File: config.mk
export PLATFORM = asap7
export DESIGN_NAME = scan_reg_chain
export DESIGN_NICKNAME = d
export VERILOG_FILES = /design/src/rtl/scan_reg_chain.sv
export SDC_FILE = /design/constraint.sdc
export NUM_CORES = 1
export LEC_CHECK = 0
export ABC_AREA = 1
export BUFFER_PORTS_ARGS = -buffer_cell BUFx3_ASAP7_75t_R
export CAP_MARGIN = 40
export CORE_AREA = 1 1 6.2 6.9
export CORNER = BC
export CTS_CLUSTER_DIAMETER = 15
export DETAILED_ROUTE_END_ITERATION = 6
export DIE_AREA = 0 0 7.2 7.9
export PLACE_DENSITY = 0.87
export SLEW_MARGIN = 20
export SYNTH_ARGS = -nofsm -noshare
export SYNTH_HDL_FRONTEND = slang
export SYNTH_SLANG_ARGS = --single-unit
File: constraint.sdc
# times in ps, capacitances in fF
create_clock -name clk -period 146 [get_ports clk]
set_clock_uncertainty 10 [all_clocks]
set_input_delay 14.6 -clock clk [delete_from_list [all_inputs] [get_ports clk]]
set_output_delay 14.6 -clock clk [all_outputs]
set_load 2 [all_outputs]
File: src/rtl/scan_reg_chain.sv
// scan_reg_chain
// Multi-chain scan register with a shadow update register.
//
// WIDTH capture flops are split into CHAINS independent serial chains of
// CHAIN_LEN = WIDTH/CHAINS bits each. Chain c occupies cap[c*L+L-1 : c*L].
// Serial data enters at the chain MSB and moves toward the LSB. The chain
// LSB drives scan_out[c].
//
// Ports:
//   clk        rising-edge clock
//   rst        asynchronous, active-low reset
//   D          functional data in (WIDTH bits)
//   test_mode  0 = functional, 1 = test (scan/capture/update)
//   scan_en    test mode: 1 = shift, 0 = capture
//   scan_in    serial input, one bit per chain
//   update_en  test mode: load shadow Q from the capture flops
//   Q          registered functional/update output
//   scan_out   serial output, one bit per chain (straight from the flops)
//   shift_done one-cycle pulse after each full CHAIN_LEN-bit shift
module scan_reg_chain #(
  parameter int WIDTH  = 8,
  parameter int CHAINS = 2
) (
  input  logic              clk,
  input  logic              rst,
  input  logic [WIDTH-1:0]  D,
  input  logic              test_mode,
  input  logic              scan_en,
  input  logic [CHAINS-1:0] scan_in,
  input  logic              update_en,
  output logic [WIDTH-1:0]  Q,
  output logic [CHAINS-1:0] scan_out,
  output logic              shift_done
);

  localparam int L  = WIDTH / CHAINS;
  localparam int CW = (L > 1) ? $clog2(L) : 1;
  localparam logic [CW-1:0] CNT_LAST = CW'(L - 1);

  logic [WIDTH-1:0] cap_q, cap_d;
  logic [WIDTH-1:0] upd_q, upd_d;
  logic [CW-1:0]    cnt_q, cnt_d;
  logic             done_q, done_d;

  // Every chain moved one position toward its LSB, new bit at its MSB.
  logic [WIDTH-1:0] shift_vec;

  genvar gi;
  generate
    for (gi = 0; gi < CHAINS; gi++) begin : g_chain
      assign shift_vec[gi*L+L-1] = scan_in[gi];
      if (L > 1) begin : g_body
        assign shift_vec[gi*L +: L-1] = cap_q[gi*L+1 +: L-1];
      end
      assign scan_out[gi] = cap_q[gi*L];
    end
  endgenerate

  always_comb begin
    cap_d  = cap_q;
    upd_d  = upd_q;
    cnt_d  = cnt_q;
    done_d = 1'b0;
    if (!test_mode) begin
      upd_d = D;
      cap_d = D;
      cnt_d = '0;
    end else begin
      // Update uses the pre-edge capture value, so it may coincide with
      // shift or capture on the same edge.
      if (update_en) begin
        upd_d = cap_q;
      end
      if (scan_en) begin
        cap_d = shift_vec;
        if (cnt_q == CNT_LAST) begin
          cnt_d  = '0;
          done_d = 1'b1;
        end else begin
          cnt_d = cnt_q + 1'b1;
        end
      end else begin
        // Capture also aborts any partially shifted pattern.
        cap_d = D;
        cnt_d = '0;
      end
    end
  end

  always_ff @(posedge clk or negedge rst) begin
    if (!rst) begin
      cap_q  <= '0;
      upd_q  <= '0;
      cnt_q  <= '0;
      done_q <= 1'b0;
    end else begin
      cap_q  <= cap_d;
      upd_q  <= upd_d;
      cnt_q  <= cnt_d;
      done_q <= done_d;
    end
  end

  assign Q          = upd_q;
  assign shift_done = done_q;

endmodule

==> results of run 1 <==
[final cells by class]
cell class | count | share of cell area, %
Clock buffer | 3 | 1.041
Tie cell | 19 | 3.956
Clock inverter | 1 | 0.4164
Inverter | 23 | 5.135
Sequential cell | 19 | 34.28
Multi-Input combinational cell | 55 | 28.73
Tap cell | 42 | 5.829
Timing Repair Buffer | 54 | 20.61
[cells in the final DEF, fill, tap and decap left out]
master	instances
BUFx2	30
BUFx3	27
INVx1	21
DFFASRHQNx1	19
TIEHIx1	19
NAND2x1	14
OAI21x1	14
NOR2x2	10
AND3x1	9
NAND2x2	3
NOR2x1	2
AOI21x1	2
OR2x2	1
INVx2	1
INVx5	1
INVx4	1
[per-layer routing]
layer	global-route usage [%]	vias up	part of all wire, %
M7	0	-	0
M1	-	427	-
M6	0	0	0
M5	2.844	0	6.4
M2	11.65	551	30
M3	15.24	58	55
M4	2.537	18	7.9
[registers in the layout, indices dropped and copies added (netlist names)]
| name | count |
|---|---|
| cap_q | 8 |
| Q | 8 |
| cnt_q | 2 |
| shift_done | 1 |
[Yosys cell counts]
master       number
TIEHIx1           1
INVx2             1
NAND2x2           3
NOR2x2           10
INVx1            21
AOI21x1           2
NAND2x1          14
OAI21x1          14
BUFx12f           2
OR2x2             1
AND3x1            9
INVx5             1
BUFx2             2
NOR2x1            2
DFFASRHQNx1      19
BUFx6f            1
[worst min path at each step]
stage | start | to | slack, ps
6_report | D[1] | Q[1] | -0.2
5_1_grt | D[1] | Q[1] | 1
3_3_place_gp | rst | Q[1] | 9
4_1_cts | D[1] | Q[1] | 0.05
2_1_floorplan | rst | Q[0] | -12
3_5_place_dp | rst | cap_q[0] | 8
[per-stage QoR]
stage / std cells / power (W)
after global placement: 185 / 0.0002953
after floorplan: 121 / 0.0002649
after CTS: 215 / 0.0004102
after global routing: 216 / 0.0004230
after detailed placement: 185 / 0.0002974
final: 216 / 0.0004102
[power groups by stage]
stage	registers (W)	clock network, W	logic [W]
6_report	0.000182	0.000101	0.000127
5_1_grt	0.000183	0.000107	0.000133
4_1_cts	0.000182	0.000101	0.000127
3_5_place_dp	0.000187	0	0.000111
3_3_place_gp	0.000186	0	0.000109
2_1_floorplan	0.000185	0	0.0000797
[cells by family (layout without fill, tap and decap cells)]
| logic type | after synthesis | after routing | synth area share (%) |
|---|---|---|---|
| AOI/OAI and AO/OA | 16 | 16 | 12.30 |
| buffers and inverters | 28 | 81 | 12.49 |
| DFF | 19 | 19 | 47.45 |
| other | 1 | 19 | 0.2882 |
| and+or+nand+nor | 39 | 39 | 27.47 |
[critical path: cells and delay by family (launching register included)]
| family | cells | cell delay [ps] |
|---|---|---|
| buffers and inverters | 2 | 28 |
| DFF | 1 | 43 |
==> impl_metrics.csv, run 1 <==
group,metric,value,unit
clock_network,cts_buffers,3,
power_and_ir_drop,power.internal,0.0002630,W
clock_network,clockBufferDepth,2,
drt,ant_nets,0,
finish,final_core_util,72.23,%
placement,globalplace.congestion,0.4672,
yosys,synth_cells,103,
finish,register_area,7.203,µm²
worst_hold_path,worst_hold_path_type,"in2reg",
floorplanning,die_area,56.88,µm²
critical_path,critical_path.max_stage_delay,43,ps
placement,pre_cts_slack,16.37,ps
drt,first_pass_iters,4,
grt,grt_remaining_overflow,0,
drt,dr_wl_m3,148,µm
yosys,synth_area_leaders,"DFFASRHQNx1, OAI21x1, NOR2x2",
yosys,yosys.area.top_type,"DFFASRHQNx1",
sta,relSlewSlack,75.23,%
critical_path,arrival,107,ps
power_and_ir_drop,p_switching,0.0001472,W
clock_network,path_clk_slew,28,ps
yosys,synth_cell_types,16,
critical_path,crit_type,"reg2out",
sta,finalCritPeriodShare,90.37,%
grt,grt_pass1_vias,1108,
critical_path,r2r_start,"cnt_q[0]",
clock_network,clock_sink_count,19,
run_status,outcome,"finished, violations left",
power_and_ir_drop,swShare,35.89,%
run,drv_cap,0,
grt,grt_max_degree,20,
power_and_ir_drop,seq_power_share,44.3,%
finish,nets,190,
critical_path,crit_path_end_kind,"output pin",
floorplanning,rows,21,
critical_path,worstSetupEndpoint,"Q[2]",
run_status,violations,"hold timing",
finish,drive_gt1_share,42.53,%
floorplanning,coreArea,29.09,µm²
clock_network,ctsHoldBuffers,26,
sta,finalSetupViolCount,0,
sta,whs,-0.1636,ps
yosys,yosysTopAreaCellShare,47.45,%
sta,layout_setup_ws,14.07,ps
clock_network,cts_setup_buffers,0,
sta,min_period,131.9,ps
finish,syn_to_final_growth,38.42,%
finish,fin_area,21.01,µm²
critical_path,ff2ff_setup_slack,34,ps
critical_path,ff2ff_path_depth,2,
yosys,ys_seq_elements,19,
drt,routed_wl,267,µm
drt,dr_total_vias,1054,
drt,wl_per_cell,1.236,µm
power_and_ir_drop,clkPwrFrac,24.7,%
drt,drt-m2-wl,79,µm
critical_path,crit_path_start_kind,"flip-flop",
sta,fmax,7580,MHz
clock_network,cts_tree,"done",
yosys,ys_warn_count,1,
floorplanning,die_height,7.900,µm
clock_network,insertion_delay,36,ps
placement,place_hpwl,192.4,µm
sta,hold_viol,1,
yosys,syn_area_per_cell,0.1474,µm²
placement,dpl_cell_area,18.74,µm²
sta,setup-tns-final,0,ps
power_and_ir_drop,p_comb_share,31.0,%
floorplanning,initial_core_util,52.18,%
power_and_ir_drop,peakVddDrop,11.51,mV
power_and_ir_drop,p_leak,10.10,nW
sta,finalMaxSlewViolations,0,
finish,filler_cell_count,154,
drt,vias_per_cell,4.880,
drt,route.m4.wl,21,µm
floorplanning,top_level_ports,26,
clock_network,h-tree-depth,1,
yosys,netlist_area,15.18,µm²
placement,port_buffers,25,
sta,worst_slew_pin_slew,79.25,ps
critical_path,critPathLaunch,"Q[2]",
critical_path,required,121,ps
floorplanning,die_w,7.200,µm
grt,grt_pass1_wl,467,µm
worst_hold_path,whs_path_depth,6,
clock_network,post_cts_resized,0,
drt,drt_first_iter_violations,21,
power_and_ir_drop,power_density,19520,nW/µm²
critical_path,path_max_fanout,2,
finish,multi_input_area,6.036,µm²
critical_path,crit_chain,"INVx1 -> BUFx3",
finish,antenna_cells,0,
clock_network,cts-root-buf,"BUFx2",
critical_path,reg2reg_to,"cnt_q[1]",
drt,drc,0,
yosys,ys_seq_area_share,47.45,%
grt,grt.total_usage,6.631,%
critical_path,crit_slowest_cell,"DFFASRHQNx1",
sta,rsz0062_at_grt,"false",
Note: power is estimated with default switching activity, not from simulation.
==> run 2: changes to the inputs <==
--- a/config.mk
+++ b/config.mk
@@ -8,12 +8,14 @@
 export ABC_AREA = 1
 export BUFFER_PORTS_ARGS = -buffer_cell BUFx3_ASAP7_75t_R
 export CAP_MARGIN = 40
-export CORE_AREA = 1 1 6.2 6.9
+export CELL_PAD_IN_SITES_DETAIL_PLACEMENT = 0
+export CELL_PAD_IN_SITES_GLOBAL_PLACEMENT = 2
+export CORE_AREA = 1 1 7.4 8.3
 export CORNER = BC
 export CTS_CLUSTER_DIAMETER = 15
 export DETAILED_ROUTE_END_ITERATION = 6
-export DIE_AREA = 0 0 7.2 7.9
-export PLACE_DENSITY = 0.87
+export DIE_AREA = 0 0 8.4 9.3
+export PLACE_DENSITY = 0.86
 export SLEW_MARGIN = 20
 export SYNTH_ARGS = -nofsm -noshare
 export SYNTH_HDL_FRONTEND = slang
==> run 2 against run 1 <==
  * The flow now finishes without violations
  * Critical path depth unchanged
  * Sequential share of layout area is 0.21 points lower
  * Final cell count is 3.7% higher
  * Global-route usage is 2.1 points lower
  * Hold slack gained 2.0 ps
  * Utilization shrank 25 points
  * Die area grew 37%
  * Maximum frequency rose by 2.9%
  * Setup slack better by 3.7 ps
  * Non-clock buffer count down 2
  * Cell area is 0.62% higher
  * Critical endpoint is now Q[3]
  * Largest cell class unchanged
==> impl_metrics.csv, run 2 (synthesis gave the netlist of run 1 again) <==
group,metric,value,unit
clock_network,post_cts_resized,0,
floorplanning,initial_core_util,33.93,%
finish,drive_gt1_share,41.86,%
critical_path,critPathLaunch,"Q[3]",
drt,drt_first_iter_violations,42,
critical_path,ff2ff_path_depth,2,
critical_path,crit_type,"reg2out",
floorplanning,die_height,9.300,µm
drt,vias_per_cell,4.513,
finish,final_core_util,47.26,%
sta,hold_viol,0,
drt,dr_total_vias,1011,
clock_network,ctsHoldBuffers,25,
sta,fmax,7799,MHz
sta,setup-tns-final,0,ps
placement,place_hpwl,197.6,µm
clock_network,clockBufferDepth,2,
sta,finalSetupViolCount,0,
placement,globalplace.congestion,0.4970,
floorplanning,top_level_ports,26,
critical_path,crit_path_start_kind,"flip-flop",
finish,nets,188,
grt,grt_max_degree,20,
sta,relSlewSlack,80.72,%
clock_network,path_clk_slew,24,ps
grt,grt_pass1_vias,1032,
power_and_ir_drop,power_density,19100,nW/µm²
sta,min_period,128.2,ps
placement,port_buffers,25,
critical_path,arrival,104,ps
drt,wl_per_cell,1.147,µm
sta,rsz0062_at_grt,"false",
run_status,outcome,"completed",
clock_network,cts_buffers,3,
critical_path,worstSetupEndpoint,"Q[3]",
finish,antenna_cells,0,
finish,final_common_cell,"BUFx2",
critical_path,reg2reg_to,"cnt_q[1]",
clock_network,insertion_delay,34,ps
drt,routed_wl,257,µm
worst_hold_path,worst_hold_path_type,"in2reg",
sta,worst_slew_pin_slew,61.69,ps
clock_network,cts_tree,"done",
critical_path,ff2ff_setup_slack,35,ps
grt,grt_remaining_overflow,0,
clock_network,clock_sink_count,19,
grt,grt_pass1_wl,451,µm
finish,syn_to_final_growth,39.29,%
clock_network,cts-root-buf,"BUFx2",
power_and_ir_drop,p_leak,10.00,nW
critical_path,r2r_start,"cnt_q[0]",
power_and_ir_drop,peakVddDrop,3.557,mV
critical_path,crit_path_end_kind,"output pin",
drt,drc,0,
run,drv_cap,0,
floorplanning,coreArea,44.73,µm²
floorplanning,die_area,78.12,µm²
floorplanning,die_w,8.400,µm
grt,grt.total_usage,4.564,%
critical_path,required,121,ps
critical_path,path_max_fanout,2,
sta,finalMaxSlewViolations,0,
clock_network,h-tree-depth,1,
drt,first_pass_iters,2,
drt,ant_nets,0,
finish,final_cell_mix,"BUFx2, BUFx3, INVx1",
floorplanning,rows,26,
clock_network,cts_setup_buffers,0,
sta,finalCritPeriodShare,87.82,%
run 2: layout make-up:
| class | count | area [µm²] |
|---|---|---|
| Clock buffer | 4 | 0.2916 |
| Fill cell | 239 | 23.59 |
| Inverter | 23 | 1.079 |
| Multi-Input combinational cell | 55 | 6.036 |
| Sequential cell | 19 | 7.203 |
| Tap cell | 52 | 1.516 |
| Tie cell | 19 | 0.8311 |
| Timing Repair Buffer | 52 | 4.184 |
run 2: where the power goes:
part           switching [W]   total, W  internal [W]
combinational      0.0000689   0.000126     0.0000570
clock              0.0000599  0.0000966     0.0000367
sequential        0.00000855   0.000181      0.000173
run 2: per-layer routing:
metal  wire (µm)  global-route usage [%]  up-vias
M1             -                       -      423
M2            97                   10.08      534
M3           128                   8.757       40
M4            19                   1.628       14
M5            11                   1.909        0
M6             0                       0        0
M7             0                       0        -
run 2: worst min-delay path by stage:
| stage | cells past startpoint | endpoint | start | slack, ps |
|---|---|---|---|---|
| final | 6 | Q[6] | D[6] | 2 |
| after global routing | 6 | Q[1] | D[1] | 2 |
| after CTS | 3 | Q[0] | update_en | 1 |
| after detailed placement | 1 | Q[1] | rst | 8 |
| after global placement | 1 | Q[1] | rst | 8 |
| after floorplan | 0 | Q[0] | rst | -12 |
run 2: worst max-delay path: stages (launching register included):
cell         delay [ps]
DFFASRHQNx1          42
INVx1                12
BUFx3                16
run 2: through the flow:
step | cells | power [W] | cell area [µm²] | worst slack (ps) | hold slack [ps]
after global routing | 224 | 0.0004197 | 21.14 | 12.54 | 1.527
after floorplan | 121 | 0.0002649 | 15.97 | 39.11 | -12.30
after global placement | 195 | 0.0002965 | 19.03 | 23.17 | 8.272
final | 224 | 0.0004038 | 21.14 | 17.78 | 1.849
after detailed placement | 195 | 0.0002975 | 19.03 | 22.42 | 8.243
after CTS | 224 | 0.0004081 | 21.14 | 16.55 | 1.043
==> run 3: changes to the inputs <==
--- a/config.mk
+++ b/config.mk
@@ -10,12 +10,12 @@
 export CAP_MARGIN = 40
 export CELL_PAD_IN_SITES_DETAIL_PLACEMENT = 0
 export CELL_PAD_IN_SITES_GLOBAL_PLACEMENT = 2
-export CORE_AREA = 1 1 7.4 8.3
+export CORE_AREA = 1 1 7.7 7.9
 export CORNER = BC
 export CTS_CLUSTER_DIAMETER = 15
 export DETAILED_ROUTE_END_ITERATION = 6
-export DIE_AREA = 0 0 8.4 9.3
-export PLACE_DENSITY = 0.86
+export DIE_AREA = 0 0 8.7 8.9
+export PLACE_DENSITY = 0.87
 export SLEW_MARGIN = 20
 export SYNTH_ARGS = -nofsm -noshare
 export SYNTH_HDL_FRONTEND = slang
==> run 3 against run 2 <==
  * Flip-flop and latch count unchanged
  * Utilization down 0.40 points
  * Setup slack worse by 0.10 ps
  * First-iteration DRC count down 83%
  * Total power shrank 0.32%
  * Register-to-register slack about the same
  * Clock power about the same
  * Hold slack better by 0.10 ps
==> impl_metrics.csv, run 3 (synthesis gave the netlist of run 1 again) <==
group,metric,value,unit
drt,drc,0,
clock_network,cts_setup_buffers,0,
critical_path,crit_path_start_kind,"flip-flop",
sta,finalSetupViolCount,0,
power_and_ir_drop,power_density,19160,nW/µm²
clock_network,post_cts_resized,0,
grt,grt.total_usage,4.480,%
grt,grt_remaining_overflow,0,
floorplanning,die_w,8.700,µm
clock_network,cts-root-buf,"BUFx2",
sta,min_period,128.3,ps
drt,dr_total_vias,1017,
clock_network,path_clk_slew,24,ps
finish,nets,187,
drt,ant_nets,0,
power_and_ir_drop,clkPwrFrac,23.9,%
power_and_ir_drop,seq_power_share,45.0,%
critical_path,ff2ff_setup_slack,34,ps
sta,fmax,7793,MHz
run,drv_cap,0,
sta,setup-tns-final,0,ps
clock_network,clockBufferDepth,2,
drt,drt_first_iter_violations,7,
power_and_ir_drop,p_comb_share,31.1,%
power_and_ir_drop,peakVddDrop,3.713,mV
floorplanning,initial_core_util,33.85,%
grt,busiest_layer,"M3",
sta,rsz0062_at_grt,"false",
power_and_ir_drop,swShare,34.01,%
critical_path,crit_type,"reg2out",
drt,wl_per_cell,1.154,µm
critical_path,crit_path_end_kind,"output pin",
finish,stdcell_count,221,
clock_network,h-tree-depth,1,
sta,hold_viol,0,
power_and_ir_drop,power.internal,0.0002657,W
placement,dp_cells,193,
finish,antenna_cells,0,
placement,globalplace.congestion,0.4913,
sta,finalCritPeriodShare,87.89,%
clock_network,cts_buffers,3,
grt,use_m3,9.095,%
power_and_ir_drop,p_leak,9.930,nW
clock_network,cts_tree,"done",
sta,finalMaxSlewViolations,0,
drt,vias_per_cell,4.602,
floorplanning,top_level_ports,26,
grt,grt_util_m2,9.087,%
clock_network,insertion_delay,33,ps
run_status,outcome,"completed",
drt,first_pass_iters,2,
worst_hold_path,worst_hold_path_type,"in2reg",
drt,routed_wl,255,µm
floorplanning,rows,25,
finish,drive_gt1_share,41.52,%
finish,syn_to_final_growth,38.42,%
placement,port_buffers,25,
grt,gr-usage-m4,1.744,%
sta,relSlewSlack,78.43,%
finish,final_common_cell,"BUFx2",
floorplanning,die_area,77.43,µm²
placement,place_hpwl,195.4,µm
critical_path,path_max_fanout,2,
grt,grt_pass1_vias,1038,
sta,worst_slew_pin_slew,69.02,ps
critical_path,arrival,104,ps
grt,grt_max_degree,20,
floorplanning,coreArea,44.83,µm²
finish,final_cell_mix,"BUFx2, BUFx3, INVx1",
clock_network,clock_sink_count,19,
floorplanning,die_height,8.900,µm
power_and_ir_drop,p_switching,0.0001369,W
grt,grt_pass1_wl,445,µm
critical_path,required,121,ps
## run 3: cell count changes in the layout (fill, tap and decap cells not counted)
cell | before | now
BUFx2 | 29 | 28
## run 3: path summary, 6_finish.rpt
path                          start        to  cells after the start
setup / recovery               Q[3]      Q[3]                      2
setup reg to reg           cnt_q[0]  cnt_q[1]                      2
max in group asynchronous       rst  cap_q[3]                      4
hold / removal                 D[6]      Q[6]                      6
min in group asynchronous       rst      Q[5]                      4
hold reg to reg            cap_q[1]  cap_q[0]                      1
## run 3: metrics by stage
| step | hold slack, ps | power (W) | utilization [%] | instance area, µm² | setup WS, ps |
|---|---|---|---|---|---|
| 4_1_cts | 1.224 | 0.0004063 | 46.86 | 21.01 | 16.63 |
| 5_1_grt | 1.818 | 0.0004168 | 46.86 | 21.01 | 13.36 |
| 6_report | 1.954 | 0.0004026 | 46.86 | 21.01 | 17.67 |
| 3_3_place_gp | 8.246 | 0.0002963 | 42.31 | 18.97 | 24.95 |
| 3_5_place_dp | 8.188 | 0.0002977 | 42.31 | 18.97 | 23.42 |
| 2_1_floorplan | -12.30 | 0.0002649 | - | 15.97 | 39.11 |
## run 3: critical path: stages (launching register included)
cell,delay [ps]
DFFASRHQNx1,42
INVx1,12
BUFx3,16
## run 3: layout make-up
type                       count  area (µm²)
clock buffer                   4      0.2916
fill                         247       23.82
tie                           19      0.8311
inverter                      23       1.079
multi-input combinational     55       6.036
sequential                    19       7.203
tap                           50       1.458
timing repair buffer          51       4.112
## run 3: repair_timing
action | in CTS | in global routing
hold buffers | 24 | 0
setup endpoints to repair | 0 | 0
hold endpoints to repair | 35 | 0
## run 3: per-layer routing
| metal | routed length (µm) | vias to the layer above |
|---|---|---|
| M4 | 20 | 15 |
| M1 | - | 421 |
| M2 | 92 | 535 |
| M6 | 0 | 0 |
| M5 | 12 | 0 |
| M7 | 0 | - |
| M3 | 129 | 46 |
## run 3: power by group through the flow
stage	logic (W)	registers (W)	clock network (W)
2_1_floorplan	0.0000797	0.000185	0
3_3_place_gp	0.000110	0.000186	0
3_5_place_dp	0.000112	0.000186	0
4_1_cts	0.000127	0.000181	0.0000986
5_1_grt	0.000132	0.000182	0.000103
6_report	0.000125	0.000181	0.0000963
